--- src/rtl/fetch_pkg.sv ---
// Shared types and constants for the instruction fetch stage.
// Optional JAL prediction is enabled by defining FETCH_JAL_PREDICT_EN.
package fetch_pkg;

  localparam logic [6:0]  OPC_JAL      = 7'b1101111;
  localparam logic [31:0] RESET_PC_DEF = 32'h0001_0000;

  typedef enum logic {
    RUN  = 1'b0,
    HALT = 1'b1
  } state_t;

  typedef struct packed {
    logic [29:0] addr;
    logic [31:0] insn;
    logic        error;
    logic        taken;
  } entry_t;

  // Takes J-immediate bits [20:2] in order and returns the signed word offset.
  function automatic logic signed [29:0] jal_word_off(input logic signed [18:0] imm_w);
    return 30'(imm_w);
  endfunction

endpackage

--- src/rtl/fetch_if.sv ---
// Handshake bundle between fetch, the icache, the ROB redirect path and decode.
interface fetch_if;
  logic        fetch_ic_req;
  logic [31:2] fetch_ic_addr;
  logic        fetch_ic_flush;
  logic        icache_ready;
  logic        icache_valid;
  logic        icache_error;
  logic [31:0] icache_data;
  logic        rob_flush;
  logic [31:2] rob_flush_pc;
  logic        decode_ready;
  logic        fetch_de_valid;
  logic [31:2] fetch_de_addr;
  logic [31:0] fetch_de_insn;
  logic        fetch_de_error;
  logic        fetch_de_taken;

  modport master (
    output fetch_ic_req, fetch_ic_addr, fetch_ic_flush,
    input  icache_ready, icache_valid, icache_error, icache_data,
    input  rob_flush, rob_flush_pc, decode_ready,
    output fetch_de_valid, fetch_de_addr, fetch_de_insn, fetch_de_error, fetch_de_taken
  );

  modport slave (
    input  fetch_ic_req, fetch_ic_addr, fetch_ic_flush,
    output icache_ready, icache_valid, icache_error, icache_data,
    output rob_flush, rob_flush_pc, decode_ready,
    input  fetch_de_valid, fetch_de_addr, fetch_de_insn, fetch_de_error, fetch_de_taken
  );
endinterface

--- src/rtl/fetch_queue.sv ---
// Synchronous FIFO of fetched instruction entries with clear and occupancy count.
module fetch_queue
  import fetch_pkg::*;
#(
  parameter int DEPTH = 4
) (
  input  logic                     clk,
  input  logic                     rst,
  input  logic                     clear,
  input  logic                     push,
  input  entry_t                   push_data,
  input  logic                     pop,
  output entry_t                   head,
  output logic [$clog2(DEPTH):0]   count
);
  localparam int AW = $clog2(DEPTH);
  localparam logic [AW:0]   CNT_ONE = 1;
  localparam logic [AW-1:0] PTR_ONE = 1;
  localparam logic [AW:0]   FULL    = (AW+1)'(DEPTH);

  entry_t          mem [DEPTH];
  logic [AW-1:0]   rptr;
  logic [AW-1:0]   wptr;

  always_ff @(posedge clk) begin
    if (rst || clear) begin
      rptr  <= '0;
      wptr  <= '0;
      count <= '0;
    end else begin
      if (push) wptr <= wptr + PTR_ONE;
      if (pop)  rptr <= rptr + PTR_ONE;
      case ({push, pop})
        2'b10:   count <= count + CNT_ONE;
        2'b01:   count <= count - CNT_ONE;
        default: ;
      endcase
    end
  end

  always_ff @(posedge clk) begin
    if (push) mem[wptr] <= push_data;
  end

  assign head = mem[rptr];

  // The credit scheme upstream must make this unreachable.
  assert property (@(posedge clk) disable iff (rst || clear) !(push && !pop && count == FULL));

endmodule

--- src/rtl/fetch.sv ---
// Instruction fetch stage: PC, credit-limited icache requests, response queue, redirects.
// Define FETCH_JAL_PREDICT_EN to redirect on fetched JAL instructions.
module fetch
  import fetch_pkg::*;
#(
  parameter int          QDEPTH   = 4,
  parameter logic [31:0] RESET_PC = RESET_PC_DEF
) (
  input logic    clk,
  input logic    rst,
  fetch_if.master bus
);
  localparam int AW = $clog2(QDEPTH);

  state_t      state;
  logic [29:0] pc;
  logic        vld_p0, vld_p1;
  logic [29:0] addr_p0, addr_p1;
  logic [1:0]  inflight;
  logic [AW:0] count;
  entry_t      head, push_data;
  logic        head_valid, push, pop, issue, jal_hit, credit_ok;
  logic [29:0] jal_target;

`ifdef FETCH_JAL_PREDICT_EN
  assign jal_hit    = bus.icache_valid & ~bus.icache_error & (bus.icache_data[6:0] == OPC_JAL);
  assign jal_target = addr_p1 + jal_word_off({bus.icache_data[31], bus.icache_data[19:12],
                                              bus.icache_data[20], bus.icache_data[30:22]});
`else
  assign jal_hit    = 1'b0;
  assign jal_target = addr_p1;
`endif

  assign inflight  = {1'b0, vld_p0} + {1'b0, vld_p1};
  assign credit_ok = (int'(count) + int'(inflight)) < QDEPTH;
  assign issue     = ~rst & (state == RUN) & bus.icache_ready & ~bus.rob_flush & credit_ok & ~jal_hit;
  assign push      = bus.icache_valid & ~bus.rob_flush;
  assign head_valid = (count != '0);
  assign pop       = head_valid & bus.decode_ready;

  assign push_data = '{addr: addr_p1, insn: bus.icache_data, error: bus.icache_error, taken: jal_hit};

  assign bus.fetch_ic_req   = issue;
  assign bus.fetch_ic_addr  = pc;
  assign bus.fetch_ic_flush = ~rst & (bus.rob_flush | jal_hit);

  // Control: FSM, PC and in-flight valids
  always_ff @(posedge clk) begin
    if (rst) begin
      state  <= RUN;
      pc     <= RESET_PC[31:2];
      vld_p0 <= 1'b0;
      vld_p1 <= 1'b0;
    end else if (bus.rob_flush) begin
      state  <= RUN;
      pc     <= bus.rob_flush_pc;
      vld_p0 <= 1'b0;
      vld_p1 <= 1'b0;
    end else begin
      vld_p0 <= issue;
      vld_p1 <= vld_p0;
      if (jal_hit) begin
        pc     <= jal_target;
        vld_p0 <= 1'b0;
        vld_p1 <= 1'b0;
      end else if (issue) begin
        pc <= pc + 30'd1;
      end
      if (bus.icache_valid && bus.icache_error) state <= HALT;
    end
  end

  // In-flight address stages p0 -> p1, aligned with the 2-cycle response
  always_ff @(posedge clk) begin
    addr_p0 <= pc;
    addr_p1 <= addr_p0;
  end

  fetch_queue #(.DEPTH(QDEPTH)) u_queue (
    .clk       (clk),
    .rst       (rst),
    .clear     (bus.rob_flush),
    .push      (push),
    .push_data (push_data),
    .pop       (pop),
    .head      (head),
    .count     (count)
  );

  assign bus.fetch_de_valid = head_valid;
  assign bus.fetch_de_addr  = head_valid ? head.addr  : '0;
  assign bus.fetch_de_insn  = head_valid ? head.insn  : '0;
  assign bus.fetch_de_error = head_valid & head.error;
  assign bus.fetch_de_taken = head_valid & head.taken;

endmodule

--- src/flat_wrapper.sv ---
// flat-port wrapper written by rule: the top's interface ports become plain ports
module fetch_flat import fetch_pkg::*;
#(
  parameter int          QDEPTH   = 4,
  parameter logic [31:0] RESET_PC = RESET_PC_DEF
)
  (clk, rst, bus_fetch_ic_req, bus_fetch_ic_addr, bus_fetch_ic_flush, bus_icache_ready, bus_icache_valid, bus_icache_error, bus_icache_data, bus_rob_flush, bus_rob_flush_pc, bus_decode_ready, bus_fetch_de_valid, bus_fetch_de_addr, bus_fetch_de_insn, bus_fetch_de_error, bus_fetch_de_taken);
  fetch_if bus_i ();
  input logic clk;
  input logic rst;
  output wire logic [$bits(bus_i.fetch_ic_req)-1:0] bus_fetch_ic_req;
  output wire logic [$bits(bus_i.fetch_ic_addr)-1:0] bus_fetch_ic_addr;
  output wire logic [$bits(bus_i.fetch_ic_flush)-1:0] bus_fetch_ic_flush;
  input wire logic [$bits(bus_i.icache_ready)-1:0] bus_icache_ready;
  input wire logic [$bits(bus_i.icache_valid)-1:0] bus_icache_valid;
  input wire logic [$bits(bus_i.icache_error)-1:0] bus_icache_error;
  input wire logic [$bits(bus_i.icache_data)-1:0] bus_icache_data;
  input wire logic [$bits(bus_i.rob_flush)-1:0] bus_rob_flush;
  input wire logic [$bits(bus_i.rob_flush_pc)-1:0] bus_rob_flush_pc;
  input wire logic [$bits(bus_i.decode_ready)-1:0] bus_decode_ready;
  output wire logic [$bits(bus_i.fetch_de_valid)-1:0] bus_fetch_de_valid;
  output wire logic [$bits(bus_i.fetch_de_addr)-1:0] bus_fetch_de_addr;
  output wire logic [$bits(bus_i.fetch_de_insn)-1:0] bus_fetch_de_insn;
  output wire logic [$bits(bus_i.fetch_de_error)-1:0] bus_fetch_de_error;
  output wire logic [$bits(bus_i.fetch_de_taken)-1:0] bus_fetch_de_taken;
  assign bus_fetch_ic_req = bus_i.fetch_ic_req;
  assign bus_fetch_ic_addr = bus_i.fetch_ic_addr;
  assign bus_fetch_ic_flush = bus_i.fetch_ic_flush;
  assign bus_i.icache_ready = bus_icache_ready;
  assign bus_i.icache_valid = bus_icache_valid;
  assign bus_i.icache_error = bus_icache_error;
  assign bus_i.icache_data = bus_icache_data;
  assign bus_i.rob_flush = bus_rob_flush;
  assign bus_i.rob_flush_pc = bus_rob_flush_pc;
  assign bus_i.decode_ready = bus_decode_ready;
  assign bus_fetch_de_valid = bus_i.fetch_de_valid;
  assign bus_fetch_de_addr = bus_i.fetch_de_addr;
  assign bus_fetch_de_insn = bus_i.fetch_de_insn;
  assign bus_fetch_de_error = bus_i.fetch_de_error;
  assign bus_fetch_de_taken = bus_i.fetch_de_taken;
  fetch #(.QDEPTH(QDEPTH), .RESET_PC(RESET_PC)) u_core (.clk(clk), .rst(rst), .bus(bus_i));
endmodule
--- config.mk ---
export PLATFORM = asap7
export DESIGN_NAME = fetch_flat
export DESIGN_NICKNAME = d
export VERILOG_FILES = /design/src/rtl/fetch_pkg.sv /design/src/rtl/fetch_if.sv /design/src/rtl/fetch_queue.sv /design/src/rtl/fetch.sv /design/src/flat_wrapper.sv
export SDC_FILE = /design/constraint.sdc
export NUM_CORES = 1
export LEC_CHECK = 0
export BUFFER_PORTS_ARGS = -buffer_cell BUFx2_ASAP7_75t_R
export CAP_MARGIN = 40
export CORE_UTILIZATION = 25
export CORNER = WC
export CTS_BUF_LIST = BUFx8_ASAP7_75t_R
export DETAILED_ROUTE_END_ITERATION = 10
export SLEW_MARGIN = 40
export SYNTH_ARGS = -nofsm -noshare
export SYNTH_HDL_FRONTEND = slang
export SYNTH_SLANG_ARGS = --single-unit
--- constraint.sdc ---
# times in ps, capacitances in fF
create_clock -name clk -period 730 [get_ports clk]
set_input_delay 146 -clock clk [delete_from_list [all_inputs] [get_ports clk]]
set_output_delay 146 -clock clk [all_outputs]
set_load 2 [all_outputs]
### Word-level counts from Yosys, hierarchy flattened

Memories as Yosys holds them, arrays and structs flattened. A register that Yosys moved wholly into a read port is not among the register bits.
Index checks and enable logic that the tools add are counted.

| word-level totals | value |
|---|---|
| register bits after elaboration | 100 |
| bits in writable memories | 252 |
| output and inout port bits | 97 |
| word-level logic and storage cells | 47 |
| memories kept | 1 |

| cells by class | value |
|---|---|
| add/sub/neg operators | 7 |
| magnitude comparators | 1 |
| equality and inequality tests | 2 |
| multiplexer cells | 9 |
| bitwise gates (word level) | 12 |
| reductions and logical operators | 6 |

Memories:

| name | words | bits a word | rd ports | clocked after memory_dff | write ports | RTL line | source |
|---|---|---|---|---|---|---|---|
| u_core.u_queue.mem | 4 | 63 | 1 | 1 | 1 | fetch_queue.sv:21 | `entry_t mem [DEPTH];` |

Operators with widths:

| kind | number |
|---|---|
| 30-bit two-way mux | 3 |
| 32-bit by 4-bit less-than comparator with 1-bit output (second input constant) | 1 |
| 32-bit two-way mux | 1 |
| 30-bit by 1-bit adder with 30-bit output (second input constant) | 1 |
| 1-bit AND | 8 |
| 3-bit one-hot mux with 2 select lines | 1 |
| 2-bit by 1-bit adder with 2-bit output (second input constant) | 2 |
| 3-bit by 2-bit adder with 4-bit output | 1 |
| 2-bit two-way mux | 2 |
| 2-bit nonzero test | 2 |
| 3-bit by 1-bit adder with 3-bit output (second input constant) | 1 |
| 1-bit NOT | 3 |
| 3-bit nonzero test | 1 |
| 3-bit by 1-bit subtractor with 3-bit output (second input constant) | 1 |
| 1-bit by 1-bit adder with 2-bit output | 1 |
| 2-bit by 1-bit == test with 1-bit output (second input constant) | 1 |
| 2-bit == test (second input constant) | 1 |
| 1-bit two-way mux | 2 |
| 2-bit OR reduction | 1 |
| 1-bit AND (second input constant) | 1 |
| 1-bit logical AND | 1 |
| 1-bit logical OR | 1 |

### Logic depth before layout (Yosys ltp)

Gate-level depths: netlist of run 1.

| logic depth | value |
|---|---|
| depth in word-level cells | 7 |
| depth in mapped cells | 10 |
| gate-level depth less buffers | 7 |

### Hierarchy

From an unflattened synthesis of run 1, not the netlist that was laid out.

| unflattened totals | value |
|---|---|
| cells, all modules | 1842 |
| area total of the unflattened synthesis | 235.365 um2 |

Modules (own cells, without submodules):

| module | times used | cells an instance | area an instance (um2) | sequential area each (um2) |
|---|---|---|---|---|
| fetch_queue | 1 | 1362 | 176.156 | 77.274 |
| fetch | 1 | 480 | 59.209 | 27.119 |

### Least setup slack after synthesis of run 1

OpenSTA, ideal clock, no wires.

| timing | value |
|---|---|
| path kind | register to output |
| start point | reg with a tool-made name |
| end point | out bus_fetch_de_error |
| arrival time | 333.9 ps |
| data required time | 584.0 ps |
| slack | 250.1 ps |
| stages on the path, launching flop included | 7 |
| path buffers | 3 |
| cells stage by stage | DFFHQNx1 BUFx2 BUFx2 BUFx2 NAND2x1 OA211x2 OA21x2 |

RTL lines:

| element | RTL line | source |
|---|---|---|
| end: declaration | flat_wrapper.sv:24 | `output wire logic [$bits(bus_i.fetch_de_error)-1:0] bus_fetch_de_error;` |

### Final worst setup path of run 1

| timing | value |
|---|---|
| start point | reg u_core.u_queue.count[0] |
| end point | out bus_fetch_ic_req |

| on the way | value |
|---|---|
| cells in the longest elaborated chain, start to end | 3 |

RTL lines:

| element | RTL line | source |
|---|---|---|
| start: declaration | fetch_queue.sv:14 | `output logic [$clog2(DEPTH):0] count` |
| start signal: assignment | fetch_queue.sv:34 | `2'b10: count <= count + CNT_ONE;` |
| start signal: assignment | fetch_queue.sv:35 | `2'b01: count <= count - CNT_ONE;` |
| 3-bit by 2-bit adder with 4-bit output | fetch.sv:35 | `assign credit_ok = (int'(count) + int'(inflight)) < QDEPTH;` |
| 32-bit by 4-bit less-than comparator with 1-bit output | fetch.sv:35 |  |
| 1-bit AND | fetch.sv:36 | `assign issue = ~rst & (state == RUN) & bus.icache_ready & ~bus.rob_flush & credit_ok & ~jal_hit;` |
| end: declaration | flat_wrapper.sv:11 | `output wire logic [$bits(bus_i.fetch_ic_req)-1:0] bus_fetch_ic_req;` |

No other way between the ends.

==> results of run 1 <==
[kinds of logic (layout without fill, tap and decap cells)]
family	Yosys count	count (layout)	synth area share (%)
other	1	1	0.01950
XOR/XNOR	8	8	0.5719
flip-flops	354	354	46.01
adder cells (fa/ha/maj)	1	1	0.05849
buffers and inverters	328	519	8.344
AO/OA/AOI/OAI	528	528	24.82
AND/OR/NAND/NOR	503	503	20.18
[area by class of cell]
| type | instances | area, um^2 |
|---|---|---|
| flip-flops and latches | 354 | 103.3 |
| inverters | 201 | 8.865 |
| tie cells | 1 | 0.04374 |
| clock buffers | 55 | 9.623 |
| multi-input cells | 1040 | 102.4 |
| clock inverters | 26 | 1.443 |
| fillers | 3887 | 633.1 |
| well taps | 276 | 8.048 |
| repair buffers | 237 | 21.75 |
[worst max-delay path: cells and delay by family (launching register included)]
kind | cells | cell delay [ps]
buf+inv | 2 | 136
flops | 1 | 118
simple gates | 2 | 109
fa+ha+maj | 1 | 59
[power by group through the flow]
stage / clock (uW) / combinational [uW] / sequential (uW)
after floorplan: 0 / 129 / 583
after global placement: 0 / 152 / 587
after detailed placement: 0 / 156 / 588
after CTS: 383 / 157 / 574
after global routing: 399 / 166 / 577
final: 375 / 157 / 574
[worst max-delay path by stage]
stage,start,to,cells past startpoint
after global placement,bus_rob_flush,u_core.bus.fetch_ic_addr[2],8
after floorplan,flop,bus_fetch_de_error,6
final,u_core.u_queue.count[0],bus_fetch_ic_req,5
after CTS,flop,bus_fetch_de_insn[6],5
after global routing,u_core.u_queue.count[0],bus_fetch_ic_req,5
after detailed placement,bus_rob_flush,u_core.bus.fetch_ic_addr[2],8
[state kept, by name, summed over array words and instances (netlist names), named ones only]
register and cells:
u_core.u_queue.mem 252, u_core.addr_p0 30, u_core.addr_p1 30, u_core.bus.fetch_ic_addr 30, u_core.u_queue.count 3, u_core.u_queue.rptr 2
u_core.u_queue.wptr 2, u_core.state 1, u_core.vld_p0 1, u_core.vld_p1 1
[metal layers]
layer  GRT usage, %  wire length (um)  vias up
M7                0                 0        -
M6                0                 0        0
M5            1.856               215        0
M4            1.538               428      182
M3            12.10              2504      838
M2            15.15              2329     8489
M1                -                 -     5998
[layout by cell type, fill, tap and decap left out, types with 3 or more instances in the layout]
master,Yosys,routed
OR4x2,3,3
OR5x1,5,5
AO21x1,141,141
OA21x2,151,151
DFFHQNx1,354,352
OA211x2,133,133
BUFx3,3,15
BUFx2,116,181
AO32x1,13,13
BUFx5,0,6
BUFx6f,6,21
BUFx16f,0,6
INVx3,1,5
INVx2,1,5
OR3x1,21,21
AOI211x1,4,4
AND3x1,10,10
OAI21x1,9,9
INVx1,199,214
BUFx8,1,55
XNOR2x2,7,7
NAND2x1,194,194
AOI21x1,68,68
AND2x2,140,140
AND4x1,7,7
OR4x1,15,15
BUFx12,0,4
AO22x1,6,6
NOR2x1,86,86
OR2x2,11,11
[repair_timing]
action	in CTS	in global routing
setup endpoints to repair	0	22
setup buffers	0	1
resized for setup	0	2
[through the flow]
step / instances / setup slack [ps] / hold WS [ps] / util (%)
finish: 2190 / 27.27 / 53.88 / 28.75
floorplan: 1723 / 250.1 / 62.64 / -
CTS: 2181 / 13.00 / 45.19 / 28.51
global route: 2190 / 0.7879 / 41.38 / 28.75
global placement: 2077 / 135.2 / 63.01 / 26.83
detailed placement: 2100 / 137.3 / 63.04 / 27.26
==> summary.txt, run 1 <==
STA
  – RSZ-0062 raised after global routing: no
  – Tightest Pin Transition: 149.8 ps
  – Rel. slew slack: a little over half
  – Sum of negative setup slack: 0 ps
  – Fmax: about 1400 MHz
  – Minimum clock period: around 700 ps
  – # setup viols final: 0
  – Skew final: 10.42 ps
  – Final Cycle Share: 96.26%
  – Max-slew violation count: 0
  – Hold Fails Final Rpt: 0

Clocking
  – Clock latency on the worst-skew pair: 126 ps
  – CTS H-tree depth: 2
  – CTS sink cnt: 354
  – Hold buffer count at cts: 0
  – Clock Path Buffers: 3
  – Clock-pin slew on the worst setup and hold paths: about 21 ps
  – Num CTS Buffers: 47
  – CTS tree: done
  – Clk root buf: BUFx8

Synth
  – Cell variety after synth: 40
  – Avg Cell Area, Syn: 0.1302 um^2
  – Net count after synthesis: roughly 1800
  – Share of the synthesized area in the top cell type: 46.01%
  – Cell taking the most area after synthesis: DFFHQNx1
  – Syn Inst Count: about 1700
  – Yosys reg bits: 354
  – Synth Warn #: 1
  – Sequential element share of the synthesized area: approximately 46%
  – Asr flop ratio synth: 0%
  – Mapped cell area: 224.4 um^2
  – Top_reg_cell synth: DFFHQNx1
  – Largest cells by area after synthesis: DFFHQNx1 46%, NAND2x1 7.6%, OA211x2 6.9%
  – Count leader, synth: DFFHQNx1
  – Synth top cells by count: 354 x DFFHQNx1, 199 x INVx1, 194 x NAND2x1

Worst setup path
  – Startpoint Class: flop
  – R2R cell count: 8
  – Crit path largest cell delay: 118 ps
  – Reg-to-Reg End: u_core.bus.fetch_ic_addr[2]
  – CP Cell Sequence: MAJx2 > OR2x2 > NAND3x2 > INVx3 > BUFx2
  – Worst Path Required: a little under 600 ps
  – Worst Setup Path Type: reg2out
  – Reg-to-Reg Start: u_core.u_queue.count[0]
  – Crit. End Element: primary output
  – CP max-delay cell: DFFHQNx1
  – Worst endpoint data arrival time: around 560 ps
  – Crit Path Max Fanout: 30
  – Worst reg-to-reg setup slack: 148 ps

Hold path
  – Min-Delay Endpoint: u_core.bus.fetch_ic_addr[12]
  – Hold depth: 2
  – Hold Crit Start: bus_rob_flush_pc[10]
  – Worst Hold Class: in2reg

Placement
  – Placed cell areas: between 200 and 250 um^2
  – DPL Wire Length: 3871 um
  – IO Port Bufs: 164
  – Gpl congestion: between 0.5 and 0.6

Power and ir drop
  – Switching power: 273.9 uW
  – Post-layout power: 1106 uW
  – Leak: roughly 3.4 uW
  – Int Power: 829.0 uW
  – Combinational share of power: 14.2%
  – Switching Fraction: 24.76%
  – VDD IR max: approximately 1.1 mV
  – Clock power share: 33.9%
  – Seq pwr share: 51.9%
  – Pwr/cell area: 4331 mW/mm^2

Die
  – Die Y: 31.96 um
  – Die Footprint: just over 0.001 mm^2
  – Row count: 110
  – Chip width: between 30 and 40 um
  – Ports: ~170
  – Starting Density: about a quarter
  – Core area: around 890 um^2

Drt
  – Vias: 15510
  – Drt via density: 7.081
  – Drt first pass iters: 4
  – DRT antenna net count: 0
  – Drt wl/cell: ~2.5 um
  – DRC violations left: 0
  – DRT iter0 DRCs: around 350
  – Routed WL: 5478 um

Flow run
  – Max-Cap Viols: 0

Cells and area
  – Nets@finish: 1951
  – Antenna Cells: 0
  – Design area: 255.4 um^2
  – Synth-to-layout area growth: 13.85%
  – Share of cells above drive strength 1: 39.71%

GRT
  – Vias in the first global route: 14200
  – GRT Total Usage: 6.274%
  – First-pass GRT wire length: 8104 um
  – Remaining global-route overflow: 0
  – Largest net degree at the start of global routing: 67

Run status
  – Status: complete, no violations
(Power assumes the default switching activity.)
==> inputs of run 2 (changes only) <==
Settings changed: PLACE_DENSITY set to 0.38, SLEW_MARGIN 40 to 20, SYNTH_HIERARCHICAL set to 1, SYNTH_MINIMUM_KEEP_SIZE set to 0.
==> run 2 against run 1 <==
Compared with the run above:
- first-iteration DRC count decreased by 8.3%
- sequential share of layout area increased by 0.49 points
- largest cell class unchanged
- sequential power about the same
- global-route usage decreased by 0.31 points
- critical endpoint is now bus_fetch_de_insn[24]
- synthesized cell count increased by 6.9%
==> summary.txt, run 2 <==
STA
  – Skew final: 8.047 ps (-2.370 ps)
  – Max-slew violation count: 0 (unchanged)
  – # setup viols final: 0 (unchanged)
  – Rel. slew slack: 36.59% (-17 points)
  – Final Cycle Share: 95.60% (-0.66 points)
  – RSZ-0062 raised after global routing: no
  – Hold Fails Final Rpt: 0 (unchanged)
  – Minimum clock period: 697.9 ps (-4.819 ps)
  – Fmax: 1433 MHz (+0.69%)
  – Sum of negative setup slack: 0 ps (unchanged)
  – Tightest Pin Transition: 202.9 ps (+53.12 ps)

Die
  – Row count: 113 (+2.7%)
  – Die Footprint: 0.001068 mm^2 (+4.6%)
  – Ports: 166 (unchanged)
  – Starting Density: 25.20% (-0.056 points)
  – Chip width: 32.68 um (+2.3%)
  – Core area: 934.2 um^2 (+5.1%)
  – Die Y: 32.68 um (+2.3%)

GRT
  – GRT Total Usage: 5.963% (-0.31 points)
  – First-pass GRT wire length: 7998 um (-1.3%)
  – Largest net degree at the start of global routing: 85 (+27%)
  – Vias in the first global route: 13700 (-3.6%)
  – Remaining global-route overflow: 0 (unchanged)

Worst setup path
  – Crit path buffers/inverters: 3 (+1)
  – CP max-delay cell: DFFHQNx3
  – Crit. End Element: primary output
  – CP top delay family: buffers and inverters
  – Worst Path Required: 584 ps (about the same)
  – Startpoint Class: flop
  – Worst endpoint data arrival time: 552 ps (-5 ps)
  – CP Cell Sequence: BUFx3 > BUFx4 > OA211x2 > AO21x1 > AND2x2 > BUFx2
  – Worst Setup Path Type: reg2out
  – Crit Path Max Fanout: 32 (+6.7%)
  – Crit path largest cell delay: 113 ps (-5 ps)

Drt
  – DRT iter0 DRCs: 320 (-8.3%)
  – Drt wl/cell: 2.376 um (-5.0%)
  – Drt first pass iters: 5 (+1)
  – DRC violations left: 0 (unchanged)
  – Vias: 14880 (-4.0%)
  – DRT antenna net count: 0 (unchanged)
  – Routed WL: 5414 um (-1.2%)
  – Drt via density: 6.529 (-7.8%)

Placement
  – Gpl congestion: 0.5252 (-5.7%)
  – DPL Wire Length: 3453 um (-11%)
  – IO Port Bufs: 165 (+0.61%)
  – Placed cell areas: 242.9 um^2 (+0.28%)

Cells and area
  – Synth-to-layout area growth: 8.425%
  – Design area: 255.2 um^2 (about the same)
  – Commonest cells after routing, fill and taps aside: 356 x DFFHQNx1, 324 x AO21x1, 283 x NOR2x1
  – Antenna Cells: 0 (unchanged)
  – Commonest non-fill, non-tap cell in the layout: DFFHQNx1
  – Nets@finish: 2031 (+4.1%)
  – Share of cells above drive strength 1: 30.01% (-9.7 points)
  – Fillers: 4294 (+10%)
  – Max FFs per register: 256 (+1.6%)
  – Largest Register: u_core/u_queue/mem

Synth
  – Share of the synthesized area in the top cell type: 44.35% (-1.7 points)
  – Count leader, synth: DFFHQNx1
  – Syn Inst Count: 1842 (+6.9%)
  – Avg Cell Area, Syn: 0.1278 um^2 (-1.9%)
  – Yosys reg bits: 358 (+1.1%)
  – Cell taking the most area after synthesis: DFFHQNx1
  – Synth top cells by count: 358 x DFFHQNx1, 324 x AO21x1, 283 x NOR2x1
  – Largest cells by area after synthesis: DFFHQNx1 44%, AO21x1 12%, NOR2x1 11%
  – Top_reg_cell synth: DFFHQNx1
  – Synth Warn #: 34 (+33)
  – Cell variety after synth: 39 (-2.5%)
  – Asr flop ratio synth: 0% (unchanged)
  – Sequential element share of the synthesized area: 44.35% (-1.7 points)
  – Mapped cell area: 235.4 um^2 (+4.9%)

Power and ir drop
  – Pwr/cell area: 4496 mW/mm^2 (+3.8%)
  – VDD IR max: 1.145 mV (+2.0%)
  – Leak: 3.297 uW (-2.2%)

Clocking
  – Clock latency on the worst-skew pair: 124 ps (-3 ps)
  – CTS H-tree depth: 2 (unchanged)
  – Clock-pin slew on the worst setup and hold paths: 21 ps (about the same)
  – Num CTS Buffers: 49 (+4.3%)
  – CTS sink cnt: 358 (+1.1%)
  – Clock Path Buffers: 3 (unchanged)
  – CTS tree: done
  – Clk root buf: BUFx8

Hold path
  – Worst Hold Class: in2reg

Flow run
  – Max-Cap Viols: 0 (unchanged)

Run status
  – Status: complete, no violations
run 2: worst paths after layout:
kind	slack [ps]	start	endpoint	cells after the start
hold / removal	58	bus_rob_flush_pc[13]	u_core/bus.fetch_ic_addr[15]	3
setup / recovery	32	flop	bus_fetch_de_insn[24]	6
hold reg to reg	58	u_core/addr_p0[12]	u_core/addr_p1[12]	1
setup reg to reg	198	u_core/u_queue/count[0]	u_core/u_queue/count[2]	8
run 2: cells by family (layout without fill, tap and decap cells):
kind of cell               after synthesis  in the layout  share of synthesized area [%]
xor gates and xnor gates                 7              7                         0.4770
buffers and inverters                  375            526                          11.52
and+or+nand+nor                        572            572                          21.74
DFF                                    358            358                          44.35
AOI/OAI and AO/OA                      528            528                          21.84
other                                    1              4                        0.01858
adders and majority gates                1              1                        0.05575
run 2: cell type report:
cell class | count | area, um^2 | share of cell area [%]
clock buffers | 64 | 11.20 | 4.388
clock inverters | 21 | 1.006 | 0.3942
inverters | 243 | 10.75 | 4.211
multi-input cells | 1108 | 103.8 | 40.68
flip-flops and latches | 358 | 104.5 | 40.93
well taps | 283 | 8.252 | 3.234
tie cells | 4 | 0.1750 | 0.06856
repair buffers | 198 | 15.56 | 6.096
run 2: tightest hold or removal path: stages:
cell and delay, ps:
BUFx2 25, AOI22x1 15, AOI21x1 13
run 2: metal layers:
metal | vias up | routed length [um] | GRT usage (%)
M7 | - | 0 | 0
M6 | 0 | 0 | 0
M5 | 0 | 163 | 1.444
M4 | 146 | 312 | 1.707
M3 | 533 | 2337 | 10.90
M2 | 8018 | 2601 | 15.23
M1 | 6183 | - | -
run 2: report_power, final:
| part | switching (uW) | leakage (uW) | internal (uW) | total [uW] |
|---|---|---|---|---|
| Sequential | 33.6 | 1.10 | 536 | 571 |
| Combinational | 72.4 | 1.98 | 97.8 | 172 |
| Clock | 169 | 0.221 | 235 | 404 |
run 2: timing repair:
item                                    CTS  global route
hold endpoints to repair                  0             0
endpoints found under the setup margin    0            24
gates resized for setup                   0             4
hold buffers                              0             0
setup buffers                             0             0
run 2: per-stage QoR:
step	hold slack [ps]	setup slack (ps)	util [%]	power, uW	std cells
floorplan	62.64	216.5	-	729.4	1845
global placement	63.06	141.8	26.00	758.7	2194
detailed placement	63.04	136.0	26.00	758.8	2194
CTS	47.95	2.541	27.31	1161	2279
global route	47.36	5.068	27.32	1190	2279
finish	57.63	32.09	27.32	1147	2279
==> inputs of run 3 (changes only) <==
Settings changed: CORE_UTILIZATION 25 to 65, CTS_BUF_LIST BUFx8_ASAP7_75t_R to BUFx4_ASAP7_75t_R, PLACE_DENSITY 0.38 to 0.84.
==> run 3 against run 2 <==
Compared with the run above:
- cell count fell by 5.4%
- first-iteration DRC count rose by 23%
- die area fell by 59%
- total power fell by 6.8%
- critical path depth did not move
- via count rose by 1.4%
- worst hold slack got worse by 30 ps
- core utilization rose by 42 points
- clock-buffer cell count rose by 20
- register-to-register slack improved by 28 ps
- critical path type unchanged
==> summary.txt, run 3 (synthesized netlist as in run 2, its figures left out) <==
Run status
  – Status: complete, no violations

GRT
  – Vias in the first global route: 14120 (+3.1%)
  – First-pass GRT wire length: 6671 um (-17%)
  – GRT Total Usage: 11.32% (+5.4 points)
  – Largest net degree at the start of global routing: 65 (-24%)
  – Remaining global-route overflow: 0 (unchanged)

Die
  – Core area: 358.2 um^2 (-62%)
  – Starting Density: 65.70% (+41 points)
  – Die Footprint: 442.2 um^2 (-59%)
  – Row count: 70 (-38%)
  – Chip width: 21.03 um (-36%)
  – Ports: 166 (unchanged)
  – Die Y: 21.03 um (-36%)

Drt
  – Drt first pass iters: 4 (-1)
  – Drt wl/cell: 1.937 um (-18%)
  – Vias: 15100 (+1.4%)
  – Drt via density: 6.998 (+7.2%)
  – DRT antenna net count: 0 (unchanged)
  – DRC violations left: 0 (unchanged)
  – Routed WL: 4178 um (-23%)
  – DRT iter0 DRCs: 395 (+23%)

Placement
  – IO Port Bufs: 165 (unchanged)
  – DPL Wire Length: 2696 um (-22%)
  – Dpl cells: 2048 (-6.7%)
  – Gpl congestion: 0.5461 (+4.0%)

Worst setup path
  – Crit. End Element: primary output
  – CP top delay family: buffers and inverters
  – CP Cell Sequence: BUFx10 > BUFx5 > OA211x2 > AO21x1 > AND2x2 > BUFx2
  – Worst Path Required: 584 ps (about the same)
  – Crit path buffers/inverters: 3 (unchanged)
  – Crit path largest cell delay: 131 ps (+18 ps)
  – Crit Path Max Fanout: 25 (-22%)
  – Worst Setup Path Type: reg2out
  – Startpoint Class: flop
  – CP max-delay cell: DFFHQNx3
  – Worst endpoint data arrival time: 569 ps (+17 ps)

STA
  – Hold Fails Final Rpt: 0 (unchanged)
  – Fmax: 1398 MHz (-2.4%)
  – Final Cycle Share: 97.96% (+2.4 points)
  – Tightest Pin Transition: 235.1 ps (+32.20 ps)
  – Skew final: 12.35 ps (+4.303 ps)
  – Minimum clock period: 715.1 ps (+17.20 ps)
  – Max-slew violation count: 0 (unchanged)
  – # setup viols final: 0 (unchanged)
  – Rel. slew slack: 26.52% (-10 points)
  – RSZ-0062 raised after global routing: yes

Power and ir drop
  – VDD IR max: 1.441 mV (+26%)
  – Leak: 3.238 uW (-1.8%)
  – Pwr/cell area: 4291 mW/mm^2 (-4.5%)

Cells and area
  – Share of cells above drive strength 1: 31.58% (+1.6 points)
  – Synth-to-layout area growth: 5.811%
  – Commonest non-fill, non-tap cell in the layout: DFFHQNx1
  – Final cell count without fillers: 2157 (-5.4%)
  – Fillers: 1930 (-55%)
  – Nets@finish: 2041 (+0.49%)
  – Final Util: 69.52% (+42 points)
  – Commonest cells after routing, fill and taps aside: 356 x DFFHQNx1, 324 x AO21x1, 283 x NOR2x1
  – Largest Register: u_core/u_queue/mem
  – Antenna Cells: 0 (unchanged)
  – Max FFs per register: 256 (unchanged)

Flow run
  – Max-Cap Viols: 0 (unchanged)

Clocking
  – CTS sink cnt: 358 (unchanged)
  – Clock Path Buffers: 3 (unchanged)
  – Clock latency on the worst-skew pair: 150 ps (+26 ps)
  – CTS H-tree depth: 2 (unchanged)
  – Clock-pin slew on the worst setup and hold paths: 28 ps (+6 ps)
  – Clk root buf: BUFx4
  – Num CTS Buffers: 60 (+22%)
  – CTS tree: done

Hold path
  – Worst Hold Class: in2reg
[run 3: changes by cell type in the layout (fill, tap and decap cells not counted), sizes merged]
cell / delta
BUF: +19
INV: +2
[run 3: final timing paths]
path	from	endpoint	slack (ps)	cells after the start
max	flop	bus_fetch_de_insn[25]	15	6
min	bus_rob_flush_pc[13]	u_core/bus.fetch_ic_addr[15]	28	3
max reg2reg	u_core/u_queue/count[0]	u_core/bus.fetch_ic_addr[5]	225	7
min reg2reg	u_core/addr_p0[14]	u_core/addr_p1[14]	53	1
[run 3: area by class of cell]
cell class / count / area, um^2 / share of cell area [%]
Clock buffer: 84 / 8.573 / 3.442
Sequential cell: 358 / 104.5 / 41.94
Tap cell: 140 / 4.082 / 1.639
Timing Repair Buffer: 197 / 15.82 / 6.352
Clock inverter: 23 / 1.385 / 0.5562
Tie cell: 4 / 0.1750 / 0.07025
Multi-Input combinational cell: 1108 / 103.8 / 41.68
Inverter: 243 / 10.75 / 4.315
[run 3: where the power goes]
| group | internal, uW | switching [uW] | total [uW] | leakage, uW |
|---|---|---|---|---|
| registers | 535 | 34.2 | 570 | 1.10 |
| clock network | 166 | 162 | 328 | 0.156 |
| logic | 97.7 | 70.5 | 170 | 1.98 |
| total | 799 | 267 | 1070 | 3.24 |
[run 3: metrics by stage]
step	area, um^2	power [uW]	setup TNS, ps	setup WS (ps)	hold slack, ps
after global routing	249.0	1101	-75.52	-7.965	14.15
after detailed placement	238.9	754.6	0	137.1	63.04
final	249.0	1069	0	14.89	27.76
after CTS	249.0	1072	0	15.20	20.92
after floorplan	235.5	729.4	0	216.5	62.64
after global placement	238.9	751.6	0	138.7	62.85
[run 3: what timing repair did]
action,in CTS,in global routing
setup endpoints to repair,41,21
setup buffers,2,0
gates resized for setup,0,2
hold buffers,0,0
pin swaps,0,0
[run 3: tightest hold or removal path, cell delays in order]
cell	delay, ps
BUFx2	24
AOI22x1	15
AOI21x1	14
[run 3: metal layers]
metal | up-vias | share of wire [%] | wire, um | track usage, %
M1 | 6214 | - | - | -
M2 | 7937 | 39 | 1643 | 26.35
M3 | 798 | 48 | 1997 | 22.79
M4 | 146 | 10 | 426 | 3.716
M5 | 0 | 2.6 | 110 | 2.385
M6 | 0 | 0 | 0 | 0
M7 | - | 0 | 0 | 0
